<file path="config.mk">
export PLATFORM = asap7
export DESIGN_NAME = aes256_byte_collector
export DESIGN_NICKNAME = d
export VERILOG_FILES = /design/src/rtl/aes256_pkg.sv /design/src/rtl/aes256_timeout_cnt.sv /design/src/rtl/aes256_byte_collector.sv
export SDC_FILE = /design/constraint.sdc
export NUM_CORES = 1
export LEC_CHECK = 0
export BUFFER_PORTS_ARGS = -buffer_cell BUFx3_ASAP7_75t_R
export CAP_MARGIN = 20
export CELL_PAD_IN_SITES_DETAIL_PLACEMENT = 1
export CELL_PAD_IN_SITES_GLOBAL_PLACEMENT = 2
export CORE_MARGIN = 0.5
export CORE_UTILIZATION = 40
export CORNER = TC
export CTS_CLUSTER_DIAMETER = 30
export DETAILED_ROUTE_END_ITERATION = 8
export PLACE_DENSITY = 0.95
export SYNTH_ARGS = -nofsm -noshare
export SYNTH_HDL_FRONTEND = slang
export SYNTH_HIERARCHICAL = 1
export SYNTH_MINIMUM_KEEP_SIZE = 0
export SYNTH_SLANG_ARGS = --single-unit
export TNS_END_PERCENT = 100
</file>
<file path="constraint.sdc">
# times in ps, capacitances in fF
create_clock -name clk -period 510 [get_ports clk]
set_input_delay 0 -clock clk [delete_from_list [all_inputs] [get_ports clk]]
set_output_delay 0 -clock clk [all_outputs]
set_load 5 [all_outputs]
</file>
<file path="src/rtl/aes256_pkg.sv">
// Shared constants and state encoding for the AES-256 byte-serial blocks.
package aes256_pkg;

    localparam int BLOCK_BYTES = 16;
    localparam int BYTE_W      = 8;
    localparam int BLOCK_W     = 128;

    typedef enum logic [2:0] {
        ST_IDLE    = 3'd0,
        ST_REQ     = 3'd1,
        ST_WAIT    = 3'd2,
        ST_COLLECT = 3'd3,
        ST_FULL    = 3'd4
    } collector_state_t;

endpackage

</file>
<file path="src/rtl/aes256_timeout_cnt.sv">
// Idle-cycle counter: counts enabled cycles, flags the cycle that would reach LIMIT.
module aes256_timeout_cnt #(
    parameter int LIMIT = 100
) (
    input  logic clk,
    input  logic rst_n,
    input  logic clr_i,
    input  logic en_i,
    output logic expired_o
);

    localparam int W = $clog2(LIMIT + 1);

    logic [W-1:0] cnt_q;
    logic [W-1:0] cnt_d;

    // Expiry is reported on the enabled cycle that takes the count to LIMIT.
    assign expired_o = en_i && (cnt_q == W'(LIMIT - 1));

    always_comb begin
        cnt_d = cnt_q;
        if (clr_i) begin
            cnt_d = '0;
        end else if (en_i) begin
            cnt_d = cnt_q + 1'b1;
        end
    end

    always_ff @(posedge clk or negedge rst_n) begin
        if (!rst_n) begin
            cnt_q <= '0;
        end else begin
            cnt_q <= cnt_d;
        end
    end

endmodule

</file>
<file path="src/rtl/aes256_byte_collector.sv">
// Requests a block from the byte serializer, gathers 16 bytes MSB-first and
// offers the 128-bit result on a valid/ready handshake.
//
//   state      | meaning
//   -----------+-----------------------------------------------
//   ST_IDLE    | waiting for enable
//   ST_REQ     | one-cycle request pulse, counters cleared
//   ST_WAIT    | waiting for the first byte
//   ST_COLLECT | gathering bytes 1..15
//   ST_FULL    | block presented until the consumer takes it
module aes256_byte_collector
    import aes256_pkg::*;
#(
    parameter int TIMEOUT_CLOCKS = 100
) (
    input  logic               clk,
    input  logic               rst_n,
    input  logic               pi_enable,
    output logic               po_next_val_req,
    input  logic               pi_next_val_ready,
    input  logic [BYTE_W-1:0]  pi_data,
    output logic               po_block_valid,
    input  logic               pi_block_ready,
    output logic [BLOCK_W-1:0] po_block,
    output logic               po_busy,
    output logic               po_error
);

    collector_state_t   state_q, state_d;
    logic [3:0]         count_q, count_d;
    logic [BLOCK_W-1:0] block_q, block_d;
    logic               req_q, req_d;
    logic               valid_q, valid_d;
    logic               busy_q, busy_d;
    logic               error_q, error_d;

    logic active;
    logic timeout;
    logic tmo_en;
    logic tmo_clr;

    assign active  = (state_q == ST_WAIT) || (state_q == ST_COLLECT);
    assign tmo_en  = active && !pi_next_val_ready;
    assign tmo_clr = !active || pi_next_val_ready || timeout;

    aes256_timeout_cnt #(
        .LIMIT (TIMEOUT_CLOCKS)
    ) u_timeout (
        .clk       (clk),
        .rst_n     (rst_n),
        .clr_i     (tmo_clr),
        .en_i      (tmo_en),
        .expired_o (timeout)
    );

    always_comb begin
        state_d = state_q;
        count_d = count_q;
        block_d = block_q;
        error_d = 1'b0;
        case (state_q)
            ST_IDLE: begin
                if (pi_enable) state_d = ST_REQ;
            end
            ST_REQ: begin
                count_d = '0;
                state_d = ST_WAIT;
            end
            ST_WAIT: begin
                if (pi_next_val_ready) begin
                    block_d = {block_q[BLOCK_W-BYTE_W-1:0], pi_data};
                    count_d = 4'd1;
                    state_d = ST_COLLECT;
                end else if (timeout) begin
                    error_d = 1'b1;
                    state_d = ST_IDLE;
                end
            end
            ST_COLLECT: begin
                // Shifting MSB-first leaves byte k at [127-8k -: 8] once all 16 are in.
                if (pi_next_val_ready) begin
                    block_d = {block_q[BLOCK_W-BYTE_W-1:0], pi_data};
                    count_d = count_q + 4'd1;
                    if (count_q == 4'(BLOCK_BYTES - 1)) state_d = ST_FULL;
                end else if (timeout) begin
                    error_d = 1'b1;
                    state_d = ST_IDLE;
                end
            end
            ST_FULL: begin
                if (pi_next_val_ready) error_d = 1'b1;
                if (valid_q && pi_block_ready) state_d = ST_IDLE;
            end
            default: state_d = ST_IDLE;
        endcase

        req_d   = (state_d == ST_REQ);
        valid_d = (state_d == ST_FULL);
        busy_d  = (state_d == ST_REQ) || (state_d == ST_WAIT) || (state_d == ST_COLLECT);
    end

    always_ff @(posedge clk or negedge rst_n) begin
        if (!rst_n) begin
            state_q <= ST_IDLE;
            count_q <= '0;
            block_q <= '0;
            req_q   <= 1'b0;
            valid_q <= 1'b0;
            busy_q  <= 1'b0;
            error_q <= 1'b0;
        end else begin
            state_q <= state_d;
            count_q <= count_d;
            block_q <= block_d;
            req_q   <= req_d;
            valid_q <= valid_d;
            busy_q  <= busy_d;
            error_q <= error_d;
        end
    end

    assign po_next_val_req = req_q;
    assign po_block_valid  = valid_q;
    assign po_block        = block_q;
    assign po_busy         = busy_q;
    assign po_error        = error_q;

endmodule
</file>
After elaboration in Yosys (flattened, before gate mapping)
Index checks and enable logic that the tools add are counted.
{ "word_totals": {"regBits": 146, "in_bits": 13, "out_inout_bits": 132, "wordCells": 54} }
{ "classes": {"n_addsub": 2, "eq_ne": 12, "n_mux": 16, "n_reduce_logical": 16} }
{ "op_table": {"columns": ["operator", "n"], "rows": [
  ["two-way mux 3 bit", 6],
  ["case mux 3 bit (5 select lines)", 1],
  ["two-way mux 7 bit", 2],
  ["equality test 3 x 2 -> 1 bit (second input constant)", 4],
  ["case mux 4 bit (3 select lines)", 1],
  ["two-way mux 4 bit", 2],
  ["adder 7 x 1 -> 7 bit (second input constant)", 1],
  ["equality test 7 bit (second input constant)", 1],
  ["equality test 3 x 1 -> 1 bit (second input constant)", 2],
  ["equality test 3 bit (second input constant)", 2],
  ["logical OR 1 bit", 5],
  ["adder 4 x 1 -> 4 bit (second input constant)", 1],
  ["equality test 4 bit (second input constant)", 1],
  ["!= test 2 bit (second input constant)", 2],
  ["logical AND 1 bit", 3],
  ["zero test 3 bit", 1],
  ["two-way mux 1 bit", 3],
  ["AND reduction 3 bit", 1],
  ["nonzero test 3 bit", 1],
  ["zero test 1 bit", 2],
  ["case mux 1 bit (2 select lines)", 1],
  ["AND reduction 2 bit", 1],
  ["nonzero test 2 bit", 1],
  ["OR reduction 2 bit", 1]
]} }

Depth between registers and ports, before layout
Gate-level depths: netlist (run 1).
{ "depth": {"word_depth": 10, "mapped_depth": 9, "ltp_nobuf": 8} }

Modules after synthesis
The synthesis (run 1) kept the hierarchy.
{ "by_module_without_submodules": {"columns": ["module", "instances", "cells_per_inst", "area_per_inst_um2", "seq_area_each_um2"], "rows": [
  ["aes256_byte_collector", 1, 611, 91.883, 52.313],
  ["aes256_timeout_cnt", 1, 42, 6.080, 2.654]
]} }

Worst setup path before layout (run 1)
OpenSTA, ideal clock, no wires.
{ "synth_path": {"kind": "reg-to-reg", "startpoint": "register state_q[2]", "endpoint": "register u_timeout.cnt_q[6]", "setup_time_ps": 18.9, "arrival_time_ps": 328.0, "t_required_ps": 491.1, "setup_slack_ps": 163.2, "stages_incl_launch_ff": 9, "path_buffers": 1, "synth_period_minus_slack_ps": 346.8, "cell_sequence": "DFFASRHQNx1 > BUFx2 > AND3x1 > AND4x1 > INVx1 > NAND2x1 > OR2x2 > AND5x1 > OA21x2"} }
{ "synth_via": {"elab_chain_cells": 6, "elab_cells_between_ends": 10, "classes_between": "eq/ne: 2; mux: 1; reduce/logical: 7"} }
{ "synth_rtl": {"columns": ["element", "line", "source"], "rows": [
  ["start, declared", "aes256_byte_collector.sv:29", "collector_state_t state_q, state_d;"],
  ["start signal, assigned", "aes256_byte_collector.sv:112", "state_q <= state_d;"],
  ["equality test 3 x 2 -> 1 bit", "aes256_byte_collector.sv:42", "assign active = (state_q == ST_WAIT) || (state_q == ST_COLLECT);"],
  ["logical OR 1 bit (*)", "aes256_byte_collector.sv:42", null],
  ["logical AND 1 bit (*)", "aes256_byte_collector.sv:43", "assign tmo_en = active && !pi_next_val_ready;"],
  ["net tmo_en", "aes256_byte_collector.sv:39", "logic tmo_en;"],
  ["logical AND 1 bit (*)", "aes256_timeout_cnt.sv:18", "assign expired_o = en_i && (cnt_q == W'(LIMIT - 1));"],
  ["net timeout", "aes256_byte_collector.sv:38", "logic timeout;"],
  ["logical OR 1 bit (*)", "aes256_byte_collector.sv:44", "assign tmo_clr = !active || pi_next_val_ready || timeout;"],
  ["net tmo_clr", "aes256_byte_collector.sv:40", "logic tmo_clr;"],
  ["two-way mux 7 bit / nonzero test 2 bit (equally long branches)", null, null],
  ["end signal, assigned", "aes256_timeout_cnt.sv:33", "cnt_q <= cnt_d;"],
  ["end, declared", "aes256_timeout_cnt.sv:14", "logic [W-1:0] cnt_q;"]
]} }
Mark *: on every way through the listed nets, which the timed path passes. The rest lies on a longest branch.
A chain may end at the register's enable or synchronous reset.

Worst setup path after layout (run 1)
{ "layout_path": {"startpoint": "register state_q[1]", "endpoint": "register u_timeout.cnt_q[5]"} }
The elaborated chain is that of the path after synthesis.

==> results.sh, run 1 <==
export IMPL_synth_compound_area_share_pct=16.3
export IMPL_dieArea_um2=277
export IMPL_wl_per_cell_um=1.72
export IMPL_syn_inst=653
export IMPL_critPathRequiredTime_ps=574
export IMPL_wl_m4_um=190
export IMPL_clk_latency_ps=84
export IMPL_finalCriticalPeriod_ps=402
export IMPL_cpPeakStageDelay_ps=98
export IMPL_yosys_area_share_adder_pct=0
export IMPL_via_count=6552
export IMPL_grt_pass1_wl_um=3200
export IMPL_grt_pass1_vias=6554
export IMPL_ioPinCount=145
export IMPL_slew_headroom_pct=41.8
export IMPL_crit_type="reg -> reg"
export IMPL_dpl_cell_area_um2=117
export IMPL_vdd_drop_max_mv=3.43
export IMPL_drt_m2_wl_um=720
export IMPL_cp_start_kind="flip-flop"
export IMPL_synth_comb_area_leader="compound AO/OA/AOI/OAI gates"
export IMPL_crit_chain="INVx2 -> AND3x1 -> AND4x1 -> INVx1 -> NAND2x1 -> OR2x2 -> AND4x1 -> OA21x2"
export IMPL_gp_congestion=0.555
export IMPL_reg2regPathDepth=8
export IMPL_slowest_stage="DFFASRHQNx1"
export IMPL_cts_setup_buffers=0
export IMPL_clk_pin_slew_ps=16
export IMPL_ys_seq_area_share_pct=56.1
export IMPL_arrival_ps=466
export IMPL_worst_pin_slew_ps=186
export IMPL_clock_path_buffers=2
export IMPL_hold_ws_ps=7.89
export IMPL_layout_nets=1003
export IMPL_fp_dieH_um=16.6
export IMPL_reg2reg_to="u_timeout/cnt_q[5]"
export IMPL_tns_ps=0
export IMPL_slew_viol_final=0
export IMPL_synth_seq_cells=145
export IMPL_routed_wl_um=1920
export IMPL_status="complete, no violations"
export IMPL_start_util_pct=40.8
export IMPL_h_tree_depth=4
export IMPL_remaining_drc_errors=0
export IMPL_rsz0062_at_grt="no"
export IMPL_synth_xor_area_share_pct=0.164
export IMPL_cts_num_sinks=145
export IMPL_grt_start_max_net_pins=76
export IMPL_cts_tree="done"
export IMPL_yosys_warnings=33
export IMPL_core_um2=240
export IMPL_cts_root_buf="BUFx4"
export IMPL_ant_nets=0
export IMPL_hpwlAfterDp_um=1320
export IMPL_min_period_over_period_pct=78.8
export IMPL_power_leakage_nw=99.3
export IMPL_hold_violations=0
export IMPL_hold_class="in -> reg"
export IMPL_area_delta_synth_final_pct=28.7
export IMPL_grt_overflow_total=0
export IMPL_crit_path_end_kind="flip-flop"
export IMPL_power_density_mw_per_mm2=11800
export IMPL_vias_per_cell=5.87
export IMPL_critPathMostFrequentCell="AND4x1"
export IMPL_drt_initial_drc_count=141
export IMPL_rows=57
export IMPL_maxCapViolCount=0
export IMPL_worstHoldPathCells=6
export IMPL_syn_area_per_cell_um2=0.150
export IMPL_max_freq_ghz=2.49
export IMPL_hold_end="count_q[0]"
export IMPL_antenna_diode_count=0
export IMPL_dr_wl_m3_um=961
export IMPL_synth_simple_area_share_pct=15.8
export IMPL_die_x_um=16.6
export IMPL_grt_total_usage_pct=8.81
export IMPL_drt_pass1_iter_count=4
export IMPL_hp_start="pi_next_val_ready"
export IMPL_worstPathMaxFanout=11
export IMPL_setup_viol=0
export IMPL_fin_skew_ps=5.96
export IMPL_ys_types=29
export IMPL_fin_area_um2=126
export IMPL_layout_drive_gt1_share_pct=38.8
export IMPL_numCtsBuffers=17
export IMPL_port_buffers=144
export IMPL_syn_area_um2=98.0
export IMPL_reg2reg_from="state_q[1]"
export IMPL_rrSetupSlack_ps=108
## critical path: cells and delay by family, from the launching register on
family          cells  cell delay (ps)
simple gates        5              201
flops               1               98
buf+inv             2               55
compound gates      1               26
## metal layers
layer	up-vias	track usage [%]	share of wire (%)
M7	-	0	0
M6	0	0	0
M5	0	2.25	2.7
M4	83	3.86	9.9
M3	310	17.8	50
M2	3633	19.5	37
M1	2526	-	-
## per-stage QoR
step | util, % | power [mW] | setup slack [ps] | cells
2_1_floorplan | - | 0.995 | 163 | 796
3_3_place_gp | 48.6 | 1.17 | 122 | 1034
3_5_place_dp | 48.6 | 1.18 | 116 | 1034
4_1_cts | 52.5 | 1.50 | 108 | 1117
5_1_grt | 52.5 | 1.54 | 93.4 | 1117
6_report | 52.5 | 1.49 | 108 | 1117
## layout make-up
| class | count | area, um^2 |
|---|---|---|
| Sequential cell | 145 | 55.0 |
| Inverter | 146 | 6.40 |
| Clock buffer | 20 | 3.85 |
| Tap cell | 114 | 3.32 |
| Timing Repair Buffer | 206 | 18.0 |
| Clock inverter | 12 | 1.60 |
| Tie cell | 145 | 6.34 |
| Multi-Input combinational cell | 329 | 31.6 |
| Fill cell | 1684 | 114 |
## synth_stat cells
| cell | number | area (um^2) |
|---|---|---|
| TIEHIx1 | 2 | 0.0875 |
| OR4x2 | 1 | 0.117 |
| OR3x1 | 5 | 0.437 |
| AND5x1 | 2 | 0.233 |
| XNOR2x2 | 1 | 0.160 |
| AO21x1 | 17 | 1.49 |
| OA31x2 | 2 | 0.437 |
| OA21x2 | 129 | 13.2 |
| BUFx2 | 9 | 0.656 |
| OA211x2 | 1 | 0.117 |
| AND3x1 | 5 | 0.437 |
| INVx1 | 145 | 6.34 |
| OR4x1 | 4 | 0.408 |
| AO221x1 | 2 | 0.292 |
| OR5x1 | 1 | 0.117 |
| NOR3x1 | 1 | 0.160 |
| BUFx3 | 5 | 0.437 |
| INVx2 | 1 | 0.0583 |
| AND2x2 | 9 | 0.787 |
| BUFx12f | 12 | 3.15 |
| BUFx4f | 3 | 0.350 |
| DFFASRHQNx1 | 145 | 55.0 |
| NOR2x1 | 6 | 0.525 |
| AND4x1 | 6 | 0.612 |
| OR2x2 | 6 | 0.525 |
| OAI21x1 | 4 | 0.467 |
| AND4x2 | 1 | 0.117 |
| BUFx6f | 2 | 0.292 |
| NAND2x1 | 126 | 11.0 |
## sequential cells by signal (all words and copies together) (netlist names)
signal / cells
po_block: 128
u_timeout/cnt_q: 7
count_q: 4
state_q: 3
po_busy: 1
po_error: 1
po_next_val_req: 1
## cells in the final DEF (no fill, tap or decap), types with 3 or more instances in the layout
cell type	instances
AND2x2	9
AND3x1	5
AND4x1	6
AO21x1	17
BUFx10	20
BUFx2	51
BUFx3	146
BUFx6f	6
DFFASRHQNx1	145
INVx1	145
INVx4	3
INVx6	3
NAND2x1	126
NOR2x1	6
OA21x2	129
OAI21x1	4
OR2x2	6
OR3x1	5
OR4x1	4
TIEHIx1	145
## how the worst max path moves through the flow
stage,start,endpoint,slack (ps),cells after the start
final,state_q[1],u_timeout/cnt_q[5],108,8
after global routing,state_q[1],u_timeout/cnt_q[5],93,8
after CTS,state_q[1],u_timeout/cnt_q[5],108,8
after detailed placement,state_q[1],u_timeout/cnt_q[5],116,8
after global placement,state_q[1],u_timeout/cnt_q[6],122,8
after floorplan,state_q[2],u_timeout/cnt_q[6],163,8
## power breakdown
part / leakage, nW / internal [mW] / switching (mW)
registers: 27.9 / 0.471 / 0.0769
logic: 64.2 / 0.271 / 0.355
clock network: 7.17 / 0.169 / 0.147
## timing repair
action	in CTS	in global routing
setup endpoints to repair	0	0
hold endpoints to repair	88	0
hold buffers	51	0
## cell families after synthesis
logic type | count (synthesis)
flip-flops | 145
other | 2
AND/OR/NAND/NOR | 173
XOR/XNOR | 1
AO/OA/AOI/OAI | 155
buffers and inverters | 177
(Power assumes the default switching activity.)
==> run 2, diff against run 1 <==
ABC_AREA = 1   (was not set)
CORE_UTILIZATION = 37   (was 40)
PLACE_DENSITY = 0.91   (was 0.95)
clock period = 375 ps   (was 510 ps; I/O delays follow)
==> run 2 against run 1 <==
Net effect:
- power grew 58%
- utilization shrank 2.3 points
- area after synthesis fell by 4.1%
- sequential share of layout area increased by 0.41 points
- final cell count down 0.27%
- register-to-register slack got worse by 87 ps
- sequential power is 42% higher
- clock power rose by 35%
- highest routed layer unchanged
==> results.sh, run 2 <==
export IMPL_status="complete, no violations"
export IMPL_dieArea_um2=287
export IMPL_cts_tree="done"
export IMPL_drt_m2_wl_um=720
export IMPL_slew_viol_final=0
export IMPL_rrSetupSlack_ps=21
export IMPL_maxCapViolCount=0
export IMPL_fin_skew_ps=5.36
export IMPL_syn_area_per_cell_um2=0.146
export IMPL_slew_headroom_pct=42.0
export IMPL_slowest_stage="DFFASRHQNx1"
export IMPL_wl_per_cell_um=1.75
export IMPL_start_util_pct=37.8
export IMPL_async_reset_ff_share_pct=100
export IMPL_p_total_mw=2.35
export IMPL_yosys_warnings=33
export IMPL_h_tree_depth=4
export IMPL_crit_family="simple AND/OR/NAND/NOR gates"
export IMPL_grt_pass1_vias=6337
export IMPL_final_common_cell="BUFx3"
export IMPL_grt_pass1_wl_um=3120
export IMPL_grt_total_usage_pct=8.49
export IMPL_grt_overflow_total=0
export IMPL_dpl_cell_area_um2=115
export IMPL_hold_class="in -> reg"
export IMPL_syn_inst=644
export IMPL_crit_path_end_kind="flip-flop"
export IMPL_routed_wl_um=1940
export IMPL_critPathRequiredTime_ps=436
export IMPL_layout_nets=998
export IMPL_remaining_drc_errors=0
export IMPL_clk_pin_slew_ps=17
export IMPL_hold_violations=0
export IMPL_port_buffers=144
export IMPL_rsz0062_at_grt="no"
export IMPL_power_leakage_nw=89.8
export IMPL_numCtsBuffers=17
export IMPL_vdd_drop_max_mv=5.59
export IMPL_gp_congestion=0.533
export IMPL_yosys_area_top_type="DFFASRHQNx1"
export IMPL_synth_top_area_share_pct=58.5
export IMPL_ys_types=30
export IMPL_cts_num_sinks=145
export IMPL_fin_area_um2=125
export IMPL_arrival_ps=416
export IMPL_worstHoldPathCells=6
export IMPL_drt_initial_drc_count=132
export IMPL_drt_pass1_iter_count=3
export IMPL_setup_viol=0
export IMPL_crit_chain="INVx2 -> AND3x1 -> AND2x2 -> AND5x2 -> INVx2 -> NAND2x2 -> INVx4 -> NAND2x2 -> NAND3x2 -> NOR2x2 -> INVx1 -> AOI21x1"
export IMPL_finalCriticalPeriod_ps=354
export IMPL_ioPinCount=145
export IMPL_cpPeakStageDelay_ps=66
export IMPL_wl_m4_um=200
export IMPL_antenna_diode_count=0
export IMPL_largest_reg_flops=128
export IMPL_synth_area_leaders="DFFASRHQNx1 (58%), AO21x1 (12%), NOR2x1 (12%)"
export IMPL_reg2regPathDepth=12
export IMPL_ant_nets=0
export IMPL_die_x_um=16.9
export IMPL_vias_per_cell=5.78
export IMPL_power_density_mw_per_mm2=18800
export IMPL_syn_area_um2=94.0
export IMPL_worstPathMaxFanout=6
export IMPL_ys_flop_type="DFFASRHQNx1"
export IMPL_core_um2=249
export IMPL_layout_common_cells="BUFx3 (147), DFFASRHQNx1 (145), TIEHIx1 (145), INVx1 (142), AO21x1 (132)"
export IMPL_worst_pin_slew_ps=186
export IMPL_final_util_pct=50.2
export IMPL_rows=58
export IMPL_synth_seq_cells=145
export IMPL_clock_path_buffers=2
export IMPL_grt_start_max_net_pins=110
export IMPL_fp_dieH_um=16.9
export IMPL_via_count=6442
export IMPL_tns_ps=0
export IMPL_dr_wl_m3_um=977
export IMPL_ys_top_cells_by_count="DFFASRHQNx1 (145), INVx1 (143), AO21x1 (132)"
export IMPL_max_freq_ghz=2.82
export IMPL_path_buf_inv=4
export IMPL_synthMostInstantiatedCell="DFFASRHQNx1"
export IMPL_layout_drive_gt1_share_pct=27.1
export IMPL_cp_start_kind="flip-flop"
export IMPL_crit_type="reg -> reg"
export IMPL_area_delta_synth_final_pct=32.9
export IMPL_cts_root_buf="BUFx4"
export IMPL_ys_seq_area_share_pct=58.5
export IMPL_clk_latency_ps=83
export IMPL_hpwlAfterDp_um=1280
export IMPL_cp_depth=12
export IMPL_min_period_over_period_pct=94.5
[run 2: cell types whose count changed after synthesis, moves of 5 or more]
cell     change
OA21x2     -127
NOR2x1     +124
NAND2x1    -118
AO21x1     +115
OR3x1        -5
AOI21x1      +7
AND4x1       -5
BUFx12f     -12
BUFx2       +11
OR2x2        -5
[run 2: through the flow]
step | setup WS, ps | hold slack (ps) | instances
2_1_floorplan | 1.99 | -21.2 | 787
3_3_place_gp | 30.3 | 12.0 | 1026
3_5_place_dp | 25.5 | 12.0 | 1026
4_1_cts | 21.0 | 0.0581 | 1113
5_1_grt | 7.14 | 0.673 | 1114
6_report | 20.6 | 4.94 | 1114
[run 2: layout make-up]
| class | count | area (um^2) |
|---|---|---|
| Clock buffer | 20 | 3.85 |
| Clock inverter | 12 | 1.79 |
| Fill cell | 1693 | 124 |
| Inverter | 146 | 6.47 |
| Multi-Input combinational cell | 322 | 30.3 |
| Sequential cell | 145 | 55.0 |
| Tap cell | 116 | 3.38 |
| Tie cell | 145 | 6.34 |
| Timing Repair Buffer | 208 | 17.8 |
[run 2: cell families after synthesis]
group,Yosys count,synth area share (%)
other cells,2,0.0931
buf+inv,175,9.54
flops,145,58.5
xor+xnor,1,0.171
simple gates,171,17.2
compound gates,150,14.5
[run 2: timing repair]
| action | CTS | global route |
|---|---|---|
| setup buffers | 0 | 0 |
| hold buffers | 55 | 1 |
| endpoints found under the hold margin | 81 | 1 |
[run 2: routing by layer]
layer	global-route usage [%]	share of wire (%)
M2	18.2	37
M3	17.6	50
M4	3.99	10
M5	1.88	2.3
M6	0	0
M7	0	0
[run 2: worst paths after layout]
kind / startpoint / to
max: state_q[1] / u_timeout/cnt_q[5]
min: pi_data[7] / po_block[7]
max reg2reg: state_q[1] / u_timeout/cnt_q[5]
min reg2reg: u_timeout/cnt_q[5] / u_timeout/cnt_q[5]
max in group asynchronous: rst_n / po_block[72]
min in group asynchronous: rst_n / po_block[95]
[run 2: report_power, final]
group / total, mW / internal (mW) / switching [mW]
sequential: 0.780 / 0.646 / 0.134
combinational: 1.15 / 0.448 / 0.699
clock: 0.427 / 0.229 / 0.198
total: 2.35 / 1.32 / 1.03
[run 2: tightest hold or removal path, cell delays in order]
cell and delay (ps):
BUFx2 15, BUFx2 17, BUFx3 16, BUFx2 17, AO21x1 20, BUFx2 18
==> run 3, diff against run 2 <==
ABC_AREA = 0   (was 1)
CORE_UTILIZATION = 38   (was 37)
PLACE_DENSITY = 0.92   (was 0.91)
==> run 3 against run 2 <==
Net effect:
- via count grew 4.1%
- flip-flop and latch count unchanged
- wire length decreased by 3.1%
- register-to-register slack got worse by 2 ps
- global-route usage fell by 0.23 points
- largest cell class unchanged
- highest routed layer unchanged
==> results.sh, run 3 (same netlist as run 1, synthesis figures left out) <==
export IMPL_status="complete, no violations"
export IMPL_drt_initial_drc_count=154
export IMPL_largest_reg_flops=128
export IMPL_fin_skew_ps=5.27
export IMPL_start_util_pct=38.5
export IMPL_crit_chain="INVx2 -> AND3x1 -> AND4x1 -> INVx1 -> NAND2x1 -> OR2x2 -> AND4x1 -> OA21x2"
export IMPL_nFillCells=1732
export IMPL_arrival_ps=419
export IMPL_grt_pass1_vias=6358
export IMPL_cts_tree="done"
export IMPL_multi_input_area_um2=31.6
export IMPL_power_density_mw_per_mm2=16200
export IMPL_setup_viol=0
export IMPL_clk_latency_ps=84
export IMPL_antenna_diode_count=0
export IMPL_rows=59
export IMPL_vias_per_cell=5.98
export IMPL_clk_pin_slew_ps=16
export IMPL_numCtsBuffers=17
export IMPL_worst_pin_slew_ps=197
export IMPL_layout_common_cells="BUFx3 (148), INVx1 (145), DFFASRHQNx1 (145), TIEHIx1 (145), OA21x2 (129)"
export IMPL_power_leakage_nw=100
export IMPL_ioPinCount=145
export IMPL_maxCapViolCount=0
export IMPL_die_x_um=17.1
export IMPL_slew_headroom_pct=38.6
export IMPL_vdd_drop_max_mv=4.89
export IMPL_worstHoldPathCells=6
export IMPL_critPathMostFrequentCell="AND4x1"
export IMPL_port_buffers=144
export IMPL_max_freq_ghz=2.81
export IMPL_cts_num_sinks=145
export IMPL_dieArea_um2=291
export IMPL_layout_drive_gt1_share_pct=38.8
export IMPL_min_period_over_period_pct=95.0
export IMPL_fin_area_um2=126
export IMPL_clock_path_buffers=2
export IMPL_crit_type="reg -> reg"
export IMPL_final_common_cell="BUFx3"
export IMPL_remaining_drc_errors=0
export IMPL_routed_wl_um=1880
export IMPL_fp_dieH_um=17.1
export IMPL_dpl_cell_area_um2=117
export IMPL_cpPeakStageDelay_ps=65
export IMPL_drt_pass1_iter_count=4
export IMPL_finalCriticalPeriod_ps=356
export IMPL_slowest_stage="DFFASRHQNx1"
export IMPL_grt_start_max_net_pins=102
export IMPL_cp_start_kind="flip-flop"
export IMPL_cts_setup_buffers=0
export IMPL_core_um2=255
export IMPL_ant_nets=0
export IMPL_h_tree_depth=4
export IMPL_grt_total_usage_pct=8.26
export IMPL_hold_violations=0
export IMPL_cts_root_buf="BUFx4"
export IMPL_reg2regPathDepth=8
export IMPL_hold_class="in -> reg"
export IMPL_wl_per_cell_um=1.68
export IMPL_via_count=6705
export IMPL_tns_ps=0
export IMPL_crit_path_end_kind="flip-flop"
export IMPL_grt_overflow_total=0
export IMPL_layout_nets=1004
export IMPL_area_delta_synth_final_pct=28.8
export IMPL_rsz0062_at_grt="no"
export IMPL_grt_pass1_wl_um=3090
export IMPL_slew_viol_final=0
export IMPL_critPathRequiredTime_ps=438
export IMPL_hold_buffers=53
export IMPL_seqCellArea_um2=55.0
export IMPL_hpwlAfterDp_um=1290
export IMPL_worstPathMaxFanout=8
export IMPL_gp_congestion=0.564
==> run 3: changes by cell type in the layout (fill, tap and decap cells not counted), moves of 7 or more <==
cell	delta
NOR2x1	-124
OA21x2	+127
AOI21x1	-7
NAND2x1	+120
AO21x1	-115
==> run 3: power by group <==
part	internal, mW	switching [mW]
logic	0.367	0.485
registers	0.641	0.101
clock network	0.254	0.188
total	1.26	0.774
==> run 3: layout make-up <==
cell class	instances	area share, %
Clock inverter	9	0.659
Sequential cell	145	43.6
Timing Repair Buffer	207	14.3
Tap cell	118	2.73
Inverter	146	5.07
Multi-Input combinational cell	329	25.1
Tie cell	145	5.03
Clock buffer	23	3.51
==> run 3: per-stage QoR <==
| step | std cells | hold WS [ps] | total power, mW | worst slack (ps) | utilization, % |
|---|---|---|---|---|---|
| floorplan | 796 | -21.2 | 1.35 | 28.2 | - |
| detailed placement | 1037 | 23.4 | 1.60 | 25.9 | 45.9 |
| CTS | 1122 | 0.398 | 2.05 | 18.3 | 49.5 |
| global placement | 1037 | 23.4 | 1.59 | 34.7 | 45.9 |
| finish | 1122 | 5.91 | 2.04 | 18.8 | 49.5 |
| global route | 1122 | 4.17 | 2.10 | 4.77 | 49.5 |
==> run 3: worst paths after layout <==
kind	start	endpoint	slack [ps]
worst min register to register	po_block[98]	po_block[106]	65
worst min-delay path	pi_data[2]	po_block[2]	6
worst max register to register	state_q[1]	u_timeout/cnt_q[5]	19
worst max-delay path	state_q[1]	u_timeout/cnt_q[5]	19
max in group asynchronous	rst_n	po_block[16]	301
min in group asynchronous	rst_n	po_block[68]	7
==> run 3: critical path: cells and delay by family (launching register included) <==
family	cells	cell delay, ps
AO/OA/AOI/OAI	1	26
buffers and inverters	2	43
flip-flops	1	65
AND/OR/NAND/NOR	5	202
==> run 3: layer usage <==
metal,up-vias,global-route usage [%],wire (um)
M6,0,0,0
M7,-,0,0
M1,2528,-,-
M5,0,2.08,47
M4,82,3.17,184
M2,3752,18.7,715
M3,343,16.7,936
